File: config.mk
export PLATFORM = ihp-sg13g2
export DESIGN_NAME = mmio_port
export DESIGN_NICKNAME = d
export VERILOG_FILES = /design/src/rtl/mmio_port_pkg.sv /design/src/rtl/mmio_port_debouncer.sv /design/src/rtl/mmio_port.sv
export SDC_FILE = /design/constraint.sdc
export NUM_CORES = 1
export LEC_CHECK = 0
export ABC_AREA = 1
export BUFFER_PORTS_ARGS = -buffer_cell sg13g2_buf_2
export CAP_MARGIN = 20
export CORE_UTILIZATION = 45
export DETAILED_ROUTE_END_ITERATION = 7
export HOLD_SLACK_MARGIN = 0.06
export PLACE_DENSITY = 0.62
export SYNTH_ARGS = -nofsm -noshare
export SYNTH_HDL_FRONTEND = slang
export SYNTH_SLANG_ARGS = --single-unit
File: constraint.sdc
create_clock -name clock -period 1.35 [get_ports clock]
set_input_delay 0.27 -clock clock [delete_from_list [all_inputs] [get_ports clock]]
set_output_delay 0.27 -clock clock [all_outputs]
set_load 0.03 [all_outputs]
File: src/rtl/mmio_port_pkg.sv
// mmio_port_pkg -- shared definitions for the memory-mapped switch/display/timer port.
// Holds the register addresses and STAT bit positions. The CPU top imports this
// package as well, so both sides of the bus agree on the map.
package mmio_port_pkg;

  localparam int ADDR_RELOAD = 28;
  localparam int ADDR_STAT   = 29;
  localparam int ADDR_DISP   = 30;
  localparam int ADDR_SW     = 31;

  localparam int STAT_CHG = 0;
  localparam int STAT_TMR = 1;

  typedef enum logic [2:0] {
    REG_NONE,
    REG_RELOAD,
    REG_STAT,
    REG_DISP,
    REG_SW
  } reg_sel_e;

endpackage

File: src/rtl/mmio_port_debouncer.sv
// debouncer -- synchronizes and debounces a word of raw board switches.
// Ports:
//   clock, n_reset : system clock, async active-low reset
//   raw            : asynchronous switch inputs
//   deb            : debounced value
//   change         : high in the clock whose edge updates deb
// The 2-flop synchronizer output must differ from deb and stay constant for
// DEB_N clocks before deb follows it. A clean edge reaches deb 2+DEB_N clocks
// after it was applied.
module debouncer #(
  parameter int WORD_W = 8,
  parameter int DEB_N  = 4
) (
  input  logic              clock,
  input  logic              n_reset,
  input  logic [WORD_W-1:0] raw,
  output logic [WORD_W-1:0] deb,
  output logic              change
);
  import mmio_port_pkg::*;

  localparam int CW = (DEB_N > 1) ? $clog2(DEB_N + 1) : 1;

  logic [WORD_W-1:0] sync1;
  logic [WORD_W-1:0] sync2;
  logic [WORD_W-1:0] prev;
  logic [CW-1:0]     cnt;
  logic              moved;
  logic              done;

  // moved: sync2 took a new value this clock, so it has been stable for one clock.
  // Otherwise cnt+1 clocks of stability have been observed.
  assign moved  = (sync2 != prev);
  assign done   = (sync2 != deb) && (moved ? (DEB_N == 1) : (cnt == CW'(DEB_N - 1)));
  assign change = done;

  always_ff @(posedge clock or negedge n_reset) begin
    if (!n_reset) begin
      sync1 <= '0;
      sync2 <= '0;
      prev  <= '0;
      cnt   <= '0;
      deb   <= '0;
    end else begin
      sync1 <= raw;
      sync2 <= sync1;
      prev  <= sync2;
      if (sync2 == deb || done)
        cnt <= '0;
      else if (moved)
        cnt <= CW'(1);
      else
        cnt <= cnt + CW'(1);
      if (done)
        deb <= sync2;
    end
  end

endmodule

File: src/rtl/mmio_port.sv
// mmio_port -- memory-mapped I/O block: debounced switches, display register,
// status flags and a prescaled reload timer.
// Ports:
//   clock, n_reset : system clock, async active-low reset
//   Daddress       : CPU data address (WORD_W-OP_W bits)
//   Wdata, WE      : CPU write data and one-clock write strobe
//   RD             : one-clock read strobe, used only for read side effects
//   switches       : raw board switches
//   sel            : Daddress falls in 28..31
//   Pdata          : combinational read data, 0 when not selected
//   digits         : display register to the seven-segment decoders
// Map: 31 SW (ro), 30 DISP, 29 STAT {TMR, CHG}, 28 RELOAD.
module mmio_port #(
  parameter int WORD_W   = 8,
  parameter int OP_W     = 3,
  parameter int DEB_N    = 4,
  parameter int PRESCALE = 16
) (
  input  logic                   clock,
  input  logic                   n_reset,
  input  logic [WORD_W-OP_W-1:0] Daddress,
  input  logic [WORD_W-1:0]      Wdata,
  input  logic                   WE,
  input  logic                   RD,
  input  logic [WORD_W-1:0]      switches,
  output logic                   sel,
  output logic [WORD_W-1:0]      Pdata,
  output logic [WORD_W-1:0]      digits
);
  import mmio_port_pkg::*;

  localparam int AW = WORD_W - OP_W;
  localparam int PW = (PRESCALE > 1) ? $clog2(PRESCALE) : 1;

  localparam logic [AW-1:0] A_RELOAD = AW'(ADDR_RELOAD);
  localparam logic [AW-1:0] A_STAT   = AW'(ADDR_STAT);
  localparam logic [AW-1:0] A_DISP   = AW'(ADDR_DISP);
  localparam logic [AW-1:0] A_SW     = AW'(ADDR_SW);

  reg_sel_e          reg_sel;
  logic [WORD_W-1:0] sw_deb;
  logic              sw_change;
  logic [WORD_W-1:0] disp;
  logic [WORD_W-1:0] reload;
  logic [WORD_W-1:0] count;
  logic [PW-1:0]     pre;
  logic              chg;
  logic              tmr;

  logic wr_disp, wr_reload, wr_stat;
  logic tick, tmr_set, clr_chg, clr_tmr;

  debouncer #(
    .WORD_W (WORD_W),
    .DEB_N  (DEB_N)
  ) u_debouncer (
    .clock   (clock),
    .n_reset (n_reset),
    .raw     (switches),
    .deb     (sw_deb),
    .change  (sw_change)
  );

  always_comb begin
    reg_sel = REG_NONE;
    case (Daddress)
      A_RELOAD: reg_sel = REG_RELOAD;
      A_STAT:   reg_sel = REG_STAT;
      A_DISP:   reg_sel = REG_DISP;
      A_SW:     reg_sel = REG_SW;
      default:  reg_sel = REG_NONE;
    endcase
  end

  assign sel = (reg_sel != REG_NONE);

  always_comb begin
    Pdata = '0;
    case (reg_sel)
      REG_SW:     Pdata = sw_deb;
      REG_DISP:   Pdata = disp;
      REG_RELOAD: Pdata = reload;
      REG_STAT: begin
        Pdata[STAT_CHG] = chg;
        Pdata[STAT_TMR] = tmr;
      end
      default:    Pdata = '0;
    endcase
  end

  assign digits = disp;

  assign wr_disp   = WE && (reg_sel == REG_DISP);
  assign wr_reload = WE && (reg_sel == REG_RELOAD);
  assign wr_stat   = WE && (reg_sel == REG_STAT);

  assign tick = (pre == PW'(PRESCALE - 1));
  // A RELOAD write on the tick edge takes precedence over the tick.
  assign tmr_set = tick && !wr_reload && (count == WORD_W'(1));
  assign clr_tmr = wr_stat && Wdata[STAT_TMR];
  assign clr_chg = (wr_stat && Wdata[STAT_CHG]) || (RD && (reg_sel == REG_SW));

  always_ff @(posedge clock or negedge n_reset) begin
    if (!n_reset) begin
      disp   <= '0;
      reload <= '0;
      count  <= '0;
      pre    <= '0;
      chg    <= 1'b0;
      tmr    <= 1'b0;
    end else begin
      if (wr_disp)
        disp <= Wdata;

      if (wr_reload || tick)
        pre <= '0;
      else
        pre <= pre + PW'(1);

      // count == 0 only when RELOAD is 0, which holds the timer idle.
      if (wr_reload) begin
        reload <= Wdata;
        count  <= Wdata;
      end else if (tick && count != '0) begin
        if (count == WORD_W'(1))
          count <= reload;
        else
          count <= count - WORD_W'(1);
      end

      if (sw_change)
        chg <= 1'b1;
      else if (clr_chg)
        chg <= 1'b0;

      if (tmr_set)
        tmr <= 1'b1;
      else if (clr_tmr)
        tmr <= 1'b0;
    end
  end

endmodule

======== Word-level counts from Yosys, hierarchy flattened ========
Index checks and enable logic that the tools add are counted.
cells by class
  mux-type cells .......................... 14
  reductions and logical operators ........ 19
  add/subtract/negate cells ............... 3
  equal/unequal tests ..................... 14
operators with widths
  operator               number
  $mux W8                3
  $eq A5 B5 Y1 const B   4
  $pmux W6 S3            1
  $ne A8 B8 Y1           2
  $pmux W3 S4            1
  $logic_and A1 B1 Y1    10
  $eq A3 B2 Y1 const B   3
  $eq A8 B1 Y1 const B   1
  $eq A8 B8 Y1           1
  $pmux W2 S4            1
  $reduce_bool A8 Y1     1
  $sub A8 B1 Y8 const B  1
  $mux W3                2
  $reduce_bool A2 Y1     3
  $mux W1                5
  $add A4 B1 Y4 const B  1
  $eq A4 B4 Y1 const B   1
  $mux W4                1
  $add A3 B1 Y3 const B  1
  $eq A3 B1 Y1 const B   1
  $eq A3 B3 Y1 const B   1
  $logic_or A1 B1 Y1     3
  $reduce_bool A3 Y1     1
  $logic_not A1 Y1       1
storage, ports and cells
  flip-flop bits (word level) ............. 65
  bits of input ports ..................... 25
  word-level logic and storage cells ...... 61
  output and inout port bits .............. 17

======== Longest topological paths before layout ========
Gate-level depths: netlist of the first run.
  word-level depth ........................ 8
  gate-level depth with buffers ........... 11
  mapped depth without buffers ............ 9

======== Hierarchy ========
From an unflattened synthesis of the first run, not the netlist that was laid out.
second synthesis, totals
  cell total of the unflattened synthesis .. 327
  area total of the unflattened synthesis .. 5581.0 µm²
by module, submodules not included
  module     sequential area each (µm²)  cells an instance  times used  area an instance (µm²)
  mmio_port  1469.7                      225                1           3169.7
  debouncer  1714.6                      102                1           2411.3

======== Least setup slack after synthesis of the first run ========
Ideal clock, no wire load.
  kind .................................... input to output
  start point ............................. input port Daddress[0]
  end point ............................... output port Pdata[1]
  path slack .............................. 213 ps
  data arrival time ....................... 867 ps
  buffers on the path ..................... 1
  cell stages on the path ................. 6
  data required time ...................... 1080 ps
  cells stage by stage .................... nand2_1 -> inv_1 -> and2_1 -> buf_1 -> a22oi_1 -> nand3_1
on the way
  word-level cells in the longest chain between the ends .. 4
  elaborated cells between the ends (all ways) .. 10
  those cells by class .................... 8 x eq/ne; 2 x mux
ends and longest elaborated chain
  what                                  RTL line         source
  start: declaration                    mmio_port.sv:21  input logic [WORD_W-OP_W-1:0] Daddress,
  $eq A5 B5 Y1                          mmio_port.sv:66  case (Daddress)
  $pmux W3 S4 *                         mmio_port.sv:66
  $eq A3 B2 Y1 (tied with other cells)  mmio_port.sv:79  case (reg_sel)
  $pmux W2 S4 *                         mmio_port.sv:79
  end: declaration                      mmio_port.sv:27  output logic [WORD_W-1:0] Pdata,
Every way passes the cells marked *; elsewhere a longest branch is shown, timed or not.

======== Worst setup path after layout of the first run ========
  start point ............................. input port Daddress[4]
  end point ............................... output port Pdata[0]
The elaborated chain is that of the path after synthesis.

==> results list, run 1 <==
* Most instantiated cells after synthesis: sg13g2_nand2_1 (89), sg13g2_dfrbpq_1 (65), sg13g2_nor2_1 (32)
* P_leak: 0.3530 uW
- STA classifies the critical path endpoint as a primary output.
* Layout overhead on the synthesized area: 20.08%
- The final critical path takes up 94.33% of the cycle.
- Worst Hold Launch: Wdata[7]
- CTS sink count: 65
* Max H-tree Level: 4
* R2r startpoint: u_debouncer.sync2[1]
- Wire length of the first global-routing pass: 14540 um
* Antenna cell count: 0
- Largest fanout on the critical path: 8
* Most frequently used flop master after synthesis: sg13g2_dfrbpq_1
- In the routed layout, each cell is associated on average with a via count of 5.467.
- Setup total negative slack on the finished layout was measured at 0 ns.
- Multi-input logic area: 2007 um^2
- The tool flagged a number of max-cap violations equal to 0.
* Count of state elements after synthesis: 65
- Cell area after synthesis: 5467 um^2
- Pins over their fanout limit: 1
- For the worst flop-to-flop path, the logic depth is 7.
- The congestion estimate from routability-driven global placement came to 0.5163.
- In the detailed route, the total length drawn on Metal3 is 4329 um.
- Final Max Slew Viols: 0
- In the post-synthesis netlist, the cell with the most instances is sg13g2_nand2_1.
- Setup repair after global routing left no endpoint under its margin.
- Number of cells in the design after placement: 384
- Total gr overflow: 0
- First-pass iteration count of the detailed router: 4
* Largest cells by area after synthesis: sg13g2_dfrbpq_1 (58%), sg13g2_nand2_1 (12%), sg13g2_nand3_1 (4.5%)
* Setup fix buffers added after clock tree synthesis: 0
- Number of routed nets with antenna violations: 0
* Starting density of the core: 46.99%
* Filler Cells Inserted: 653
* CTS tree: built
- At the worst endpoint, the arrival time is 1.00 ns.
- Antenna violations before repair: 0
- Tap insertion was completed with 0 tapcells.
- Power comes to 5210 uW.
- Total setup violations reported at the end of the flow: 0
- The netlist uses 28 different library cells.
- Of the synthesized area, sequential elements account for 58.25%.
- The final hold violation count came to 0.
- Slew HR: 91.07%
- Kind of critical path: in -> out
* CTS Root Cell: sg13g2_buf_4
* Clock-pin slew of the registers on the worst-case setup and hold paths: 0.03 ns
- Outcome: finished with violations
- Post-detailed-route wirelength per cell: 21.44 um
- The worst hold path belongs to the class in -> reg.
- Detailed placement finished with a half-perimeter wire length of 7002 um.
- Total I/O pin count: 42
* Count of placed standard cells in the final layout, fillers left out: 424
- Area share of the leading cell type in the synthesized netlist: 58.25%
- Number of global-route vias before repair: 2454
* Achievable Freq: 0.7852 GHz
- Final-layout worst hold slack: 0.1292 ns
* Buffers on Ports: 41
* Site row count: 28
- Post-layout net count: 436
* Length of routed wiring on Metal2: 4706 um
* Number of warning messages in the yosys log: 1
- Cells after synthesis: 322
- Data on the critical path is required at its endpoint by 1.08 ns.
- Clk buf depth: 2
- For this run, the total global-route usage over all layers was measured as 6.149%.
* Hold worst-path end: reload[7]
* Die Y-Extent: 145.2 um
- In this run the critical register-to-register path is captured at u_debouncer.cnt[2].
- Die extent in x: 145.2 um
- In the final layout, flip-flops and latches occupy 3184 um^2.
* Initial DRC Count: 130
- Drt total wl: 9089 um
- Total die area: 21090 um^2
* Clock latency reported for the late side of the worst-skew pair: 0.33 ns
- Via count: 2318
- Final routed DRC violation total: 0
- The checks that failed: fanout limit.
* Net count after synthesis: 347
* Area inside the core boundary: 11630 um^2
* Routed Metal4 length: 51 um
* CTS Buf Count: 17
- The clock period could shrink to 1.273 ns.
- IR analysis of the VDD net gives a maximum drop of 8.481 mV.
* Least-Margin Pin Slew: 0.2239 ns
- Pin count of the biggest net entering global routing: 17
* Top cell type by total area after synthesis: sg13g2_dfrbpq_1
- STA classifies the critical path startpoint as an input pin.
- In the final layout, the share of cells above drive strength 1 is 19.10%.
* Number of cells traversed by the worst hold path: 3
- Across all register-to-register paths, the minimum setup slack is 0.22 ns.
- On the final layout, the worst clock skew is 0.005876 ns.
- Dividing the synthesized area by the synthesized cell count gives 16.98 um^2.
* Total power per unit cell area: 793.7 nW/um^2
final cells by class:
cell class                 count  area share, %
sequential                    65          48.51
multi-input combinational    223          30.57
timing repair buffer          79          11.36
clock buffer                  17          5.970
inverter                      25          2.349
clock inverter                15          1.244
critical path, stage by stage:
cell and delay (ns):
sg13g2_buf_2 0.06, sg13g2_inv_1 0.04, sg13g2_nor2_1 0.12, sg13g2_and2_1 0.14, sg13g2_buf_4 0.12, sg13g2_a22oi_1 0.08, sg13g2_nand3_1 0.06, sg13g2_buf_2 0.12
stage by stage:
step	utilization [%]	setup WS [ns]	instance area, um^2
after floorplan	-	0.2132	5467
after global placement	51.22	0.05514	5958
after detailed placement	51.22	0.02114	5958
after CTS	56.41	0.02086	6563
after global routing	56.43	0.01551	6565
final	56.43	0.07651	6565
worst max path at each step:
stage	from	endpoint	slack, ns	cells past startpoint
after floorplan	Daddress[0]	Pdata[1]	0.21	6
after global placement	Daddress[3]	Pdata[0]	0.06	8
after detailed placement	Daddress[3]	Pdata[0]	0.02	8
after CTS	Daddress[3]	Pdata[0]	0.02	8
after global routing	Daddress[1]	Pdata[4]	0.02	7
final	Daddress[4]	Pdata[0]	0.08	8
power breakdown:
group | total [uW] | switching (uW) | internal (uW)
combinational | 622 | 343 | 279
sequential | 3110 | 138 | 2970
clock | 1480 | 556 | 925
total | 5210 | 1040 | 4170
placed cells by master (no fill, tap or decap), drive strengths merged, types with 9 or more instances in the layout:
cell / n
buf: 88
dfrbpq: 65
inv: 40
nand2: 91
nand3: 27
nand4: 10
nor2: 38
o21ai: 9
xor2: 9
registers in the layout, summed over array words and instances, names as in the netlist:
register           flops
u_debouncer.cnt        3
u_debouncer.sync1      8
pre                    4
tmr                    1
chg                    1
u_debouncer.sync2      8
count                  8
digits                 8
reload                 8
u_debouncer.deb        8
u_debouncer.prev       8
logic make-up after synthesis:
logic type	synth area share (%)
and+or+nand+nor	26.95
AOI/OAI and AO/OA	3.914
buffers and inverters	5.045
DFF	58.25
xor gates and xnor gates	4.514
muxes	1.328
what timing repair did:
item | in CTS | in global routing
hold buffers | 8 | 0
endpoints found under the setup margin | 0 | 5
resized for setup | 0 | 1
hold endpoints to repair | 8 | 0
per-layer routing:
metal   track usage, %  vias up  part of all wire [%]
Metal5               0        -                 0.011
Metal4               0        2                  0.56
Metal3           10.50       23                    48
Metal2           14.56     1010                    52
Metal1               -     1283                     -
(Power assumes the default switching activity.)
==> run 2: changes to the inputs <==
--- a/config.mk
+++ b/config.mk
@@ -5,13 +5,12 @@
 export SDC_FILE = /design/constraint.sdc
 export NUM_CORES = 1
 export LEC_CHECK = 0
-export ABC_AREA = 1
 export BUFFER_PORTS_ARGS = -buffer_cell sg13g2_buf_2
 export CAP_MARGIN = 20
 export CORE_UTILIZATION = 45
 export DETAILED_ROUTE_END_ITERATION = 7
 export HOLD_SLACK_MARGIN = 0.06
-export PLACE_DENSITY = 0.62
+export PLACE_DENSITY = 0.63
 export SYNTH_ARGS = -nofsm -noshare
 export SYNTH_HDL_FRONTEND = slang
 export SYNTH_SLANG_ARGS = --single-unit
==> results list, run 2 <==
- Outcome: finished with violations
* Failing checks: fanout limit
- The routed length on Metal4 came to 90 um (+76%).
- Pins over their fanout limit: 1 (unchanged)
- Hold buffer count at cts: 8 (unchanged)
* Achievable Freq: 0.8022 GHz (+2.2%)
* Total I/O pin count: 42 (unchanged)
- Cell area after synthesis: 5302 um^2 (-3.0%)
- Clock-pin slew of the registers on the worst-case setup and hold paths: 0.03 ns (about the same)
- The setup fix buffers added after clock tree synthesis was 0 (unchanged).
- Layout overhead on the synthesized area: 20.47%
- The detailed router used layers up to and including Metal4.
* Crit-path slowest cell: sg13g2_dfrbpq_1
- The worst register-to-register path begins at u_debouncer.sync2[1].
* P_leak: 0.3554 uW (+0.70%)
- Well-Tap Cells: 0 (unchanged)
* Buffers on Ports: 41 (unchanged)
- The global-route total usage across every layer came to 6.678% (+0.53 points).
- Site row count: 28 (unchanged)
* Internal power of the cells: 4192 uW (+0.46%)
- The layout filler cell count was 615 (-5.8%).
- The switching part of the total power is 20.45% (+0.54 points).
- STA classifies the critical path endpoint as a primary output.
- The horizontal extent of the die came to 143.5 um (-1.2%).
- Count of state elements after synthesis: 65 (unchanged)
- Count of placed standard cells in the final layout, fillers left out: 332 (-22%)
* Relative contribution of sequential cells to total power: 59.9% (+0.3 points)
- The worst hold path begins at Wdata[4].
- The die height is 143.5 um (-1.2%).
- Fraction of power consumed by combinational cells: 11.9% (about the same)
- The slew at the pin closest to its max-slew limit is 0.2693 ns (+0.04532 ns).
- Final estimated routing congestion in global placement: 0.5144 (-0.37%)
- Slew HR: 89.26% (-1.8 points)
- Largest cells by area after synthesis: sg13g2_dfrbpq_1 (60%), sg13g2_mux2_1 (11%), sg13g2_xor2_1 (3.0%)
* Final hold vios: 0 (unchanged)
- The proportion of layout cells with a drive suffix above 1 came to 21.39% (+2.3 points).
- Most used cells in the layout excluding fill and tap cells: sg13g2_dfrbpq_1 (65), sg13g2_buf_2 (43), sg13g2_mux2_1 (32), sg13g2_inv_1 (21)
* Setup slack of the most critical reg-to-reg path: 0.11 ns (-0.11 ns)
- The cell count after placement was 292 (-24%).
- Unrepaired setup endpoints after global routing: false
* Number of cells traversed by the worst hold path: 3 (unchanged)
* Initial DRC Count: 87 (-33%)
* Share of synthesized area occupied by flip-flops and latches: 60.07% (+1.8 points)
- Number of routed nets with antenna violations: 0 (unchanged)
- The total number of nets in the final design was 344 (-21%).
- The clock group share of total power is 28.1% (-0.3 points).
* Capture point of the worst reg-to-reg path: u_debouncer.deb[1]
* Routed length on Metal3: 4387 um (+1.3%)
- The number of different library cells in the post-synthesis netlist came to 32 (+14%).
- CTS tree: built
* Placed wire-length estimate after detailed placement: 6755 um (-3.5%)
- Min Tclk post-route: 1.247 ns (-0.02690 ns)
- The critical path is of the reg -> out type.
- Clock latency reported for the late side of the worst-skew pair: 0.33 ns (about the same)
- The post-synthesis instance total was 235 (-27%).
* Max H-tree Level: 4 (unchanged)
* Clock tree skew after final layout: 0.005271 ns (-0.0006050 ns)
- The biggest fanout along the worst timing path is 3 (-5).
* Pin count of the biggest net entering global routing: 17 (unchanged)
- The count of yosys warnings during synthesis came to 1 (unchanged).
- The min-delay analysis places its worst path in the category in -> reg.
* Hold worst-path end: count[4]
* Length of routed wiring on Metal2: 4552 um (-3.3%)
* Final worst-path cycle share: 92.34% (-2.0 points)
* Area share of the leading cell type in the synthesized netlist: 60.07% (+1.8 points)
- Storage element area: 3184 um^2 (unchanged)
- The final-layout setup total negative slack is 0 ns (unchanged).
- Mean Syn Cell Area: 22.56 um^2 (+33%)
* Switching power: 1078 uW (+3.9%)
- The number of antenna violations at the first check in global routing came to 0 (unchanged).
- The residual DRC count came to 0 (unchanged).
- Library cell with the highest instance count after synthesis: sg13g2_dfrbpq_1
- Total die area: 20600 um^2 (-2.3%)
* Number of global-route vias before repair: 2325 (-5.3%)
* Post-CTS Resized: 0 (unchanged)
* Multi-input logic area: 1941 um^2 (-3.3%)
- The count of pins over their slew limit is 0 (unchanged).
- Post-detailed-route wirelength per cell: 27.20 um (+27%)
- CP startpoint kind: register
- The first-pass detailed-route iteration total was 4 (unchanged).
- The number of clock buffers inserted by TritonCTS is 17 (unchanged).
* Total power per unit cell area: 825.1 nW/um^2 (+4.0%)
* Detail-routed via count per cell: 6.075 (+11%)
- Top cell type by total area after synthesis: sg13g2_dfrbpq_1
- The sum of overflow across all layers after global routing came to 0 (unchanged).
- The aggregate routed wire length was 9030 um (-0.65%).
* Clk buf depth: 2 (unchanged)
- Leaving out fill and tap cells, the most frequent cell in the layout is sg13g2_dfrbpq_1.
- The count of cells along the worst register-to-register path is 6 (-1).
- Among all flip-flop cells after synthesis, the most frequent one is sg13g2_dfrbpq_1.
- The final standard cell utilization of the core is 55.87% (-0.55 points).
* CTS sink count: 65 (unchanged)
- Area inside the core boundary: 11430 um^2 (-1.7%)
* Starting density of the core: 46.38% (-0.61 points)
- Peak supply drop: 6.018 mV (-29%)
- The tree is rooted in a sg13g2_buf_4.
* Required @ worst endpoint: 1.08 ns (about the same)
- Most instantiated cells after synthesis: sg13g2_dfrbpq_1 (65), sg13g2_mux2_1 (32), sg13g2_nor2_1 (14)
- The number of maximum-capacitance violations is 0 (unchanged).
- Via count: 2017 (-13%)
* Wire length of the first global-routing pass: 14800 um (+1.8%)
* Antenna cell count: 0 (unchanged)
- The net count after synthesis is 260 (-25%).
- The delay of the slowest critical-path stage came to 0.22 ns (+0.08 ns).
* Total setup violations reported at the end of the flow: 0 (unchanged)
- The data arrival time of the critical path is 0.98 ns (-0.02 ns).
* Critical path, cell by cell: mux2_1, a22oi_1, nor2_1, buf_2
## run 2: cell count changes after synthesis, sizes merged, moves of 3 or more
cell / before / now
nand2: 91 / 12
mux2: 4 / 32
nor2: 38 / 17
nand3: 27 / 7
inv: 25 / 7
a22oi: 3 / 11
nor3: 8 / 3
nor4: 0 / 5
nand2b: 1 / 4
nand4: 10 / 7
o21ai: 9 / 12
## run 2: worst max path at each step
stage                          from                 end  slack, ns  cells past startpoint
3_3_place_gp            Daddress[0]           digits[4]       0.12                      6
2_1_floorplan           Daddress[0]            Pdata[2]       0.13                      4
5_1_grt        u_debouncer.sync2[1]  u_debouncer.deb[1]       0.01                      6
4_1_cts                   digits[6]            Pdata[6]        0.1                      4
3_5_place_dp            Daddress[4]            count[6]       0.09                      9
6_report                  digits[6]            Pdata[6]       0.10                      4
## run 2: logic make-up after synthesis
logic type                Yosys count  synth area share (%)
AOI/OAI and AO/OA                  34                 6.735
xor gates and xnor gates           20                 5.476
buffers and inverters              16                 3.320
DFF                                65                 60.07
muxes                              34                 12.39
and+or+nand+nor                    66                 12.01
## run 2: cell type report
class / count / share of cell area, %
clock inverters: 15 / 1.278
multi-input cells: 154 / 30.40
flip-flops and latches: 65 / 49.86
clock buffers: 17 / 6.136
repair buffers: 74 / 11.65
inverters: 7 / 0.6818
## run 2: worst max-delay path, delay by kind of cell (launching register included)
kind	cells	cell delay, ns
and+or+nand+nor	1	0.09
buffers and inverters	1	0.13
DFF	1	0.22
muxes	1	0.13
AOI/OAI and AO/OA	1	0.08
## run 2: through the flow
step	area (um^2)	total power, uW	setup WS, ns	hold WS, ns
floorplan	5302	3587	0.1250	0.1836
global placement	5782	3773	0.1153	0.1837
detailed placement	5782	3785	0.09365	0.1859
CTS	6387	5301	0.09838	0.1317
global route	6387	5495	0.01134	0.1036
finish	6387	5270	0.1034	0.1383
## run 2: layer usage
metal / global-route usage (%) / vias up
Metal1: - / 1080
Metal2: 15.56 / 910
Metal3: 11.57 / 27
Metal4: 0 / 0
Metal5: 0 / -
## run 2: power groups by stage
stage	clock network [uW]	registers [uW]	logic [uW]
floorplan	0	3150	437
global placement	0	3180	598
detailed placement	0	3180	610
CTS	1510	3160	629
global route	1610	3190	695
finish	1480	3160	627
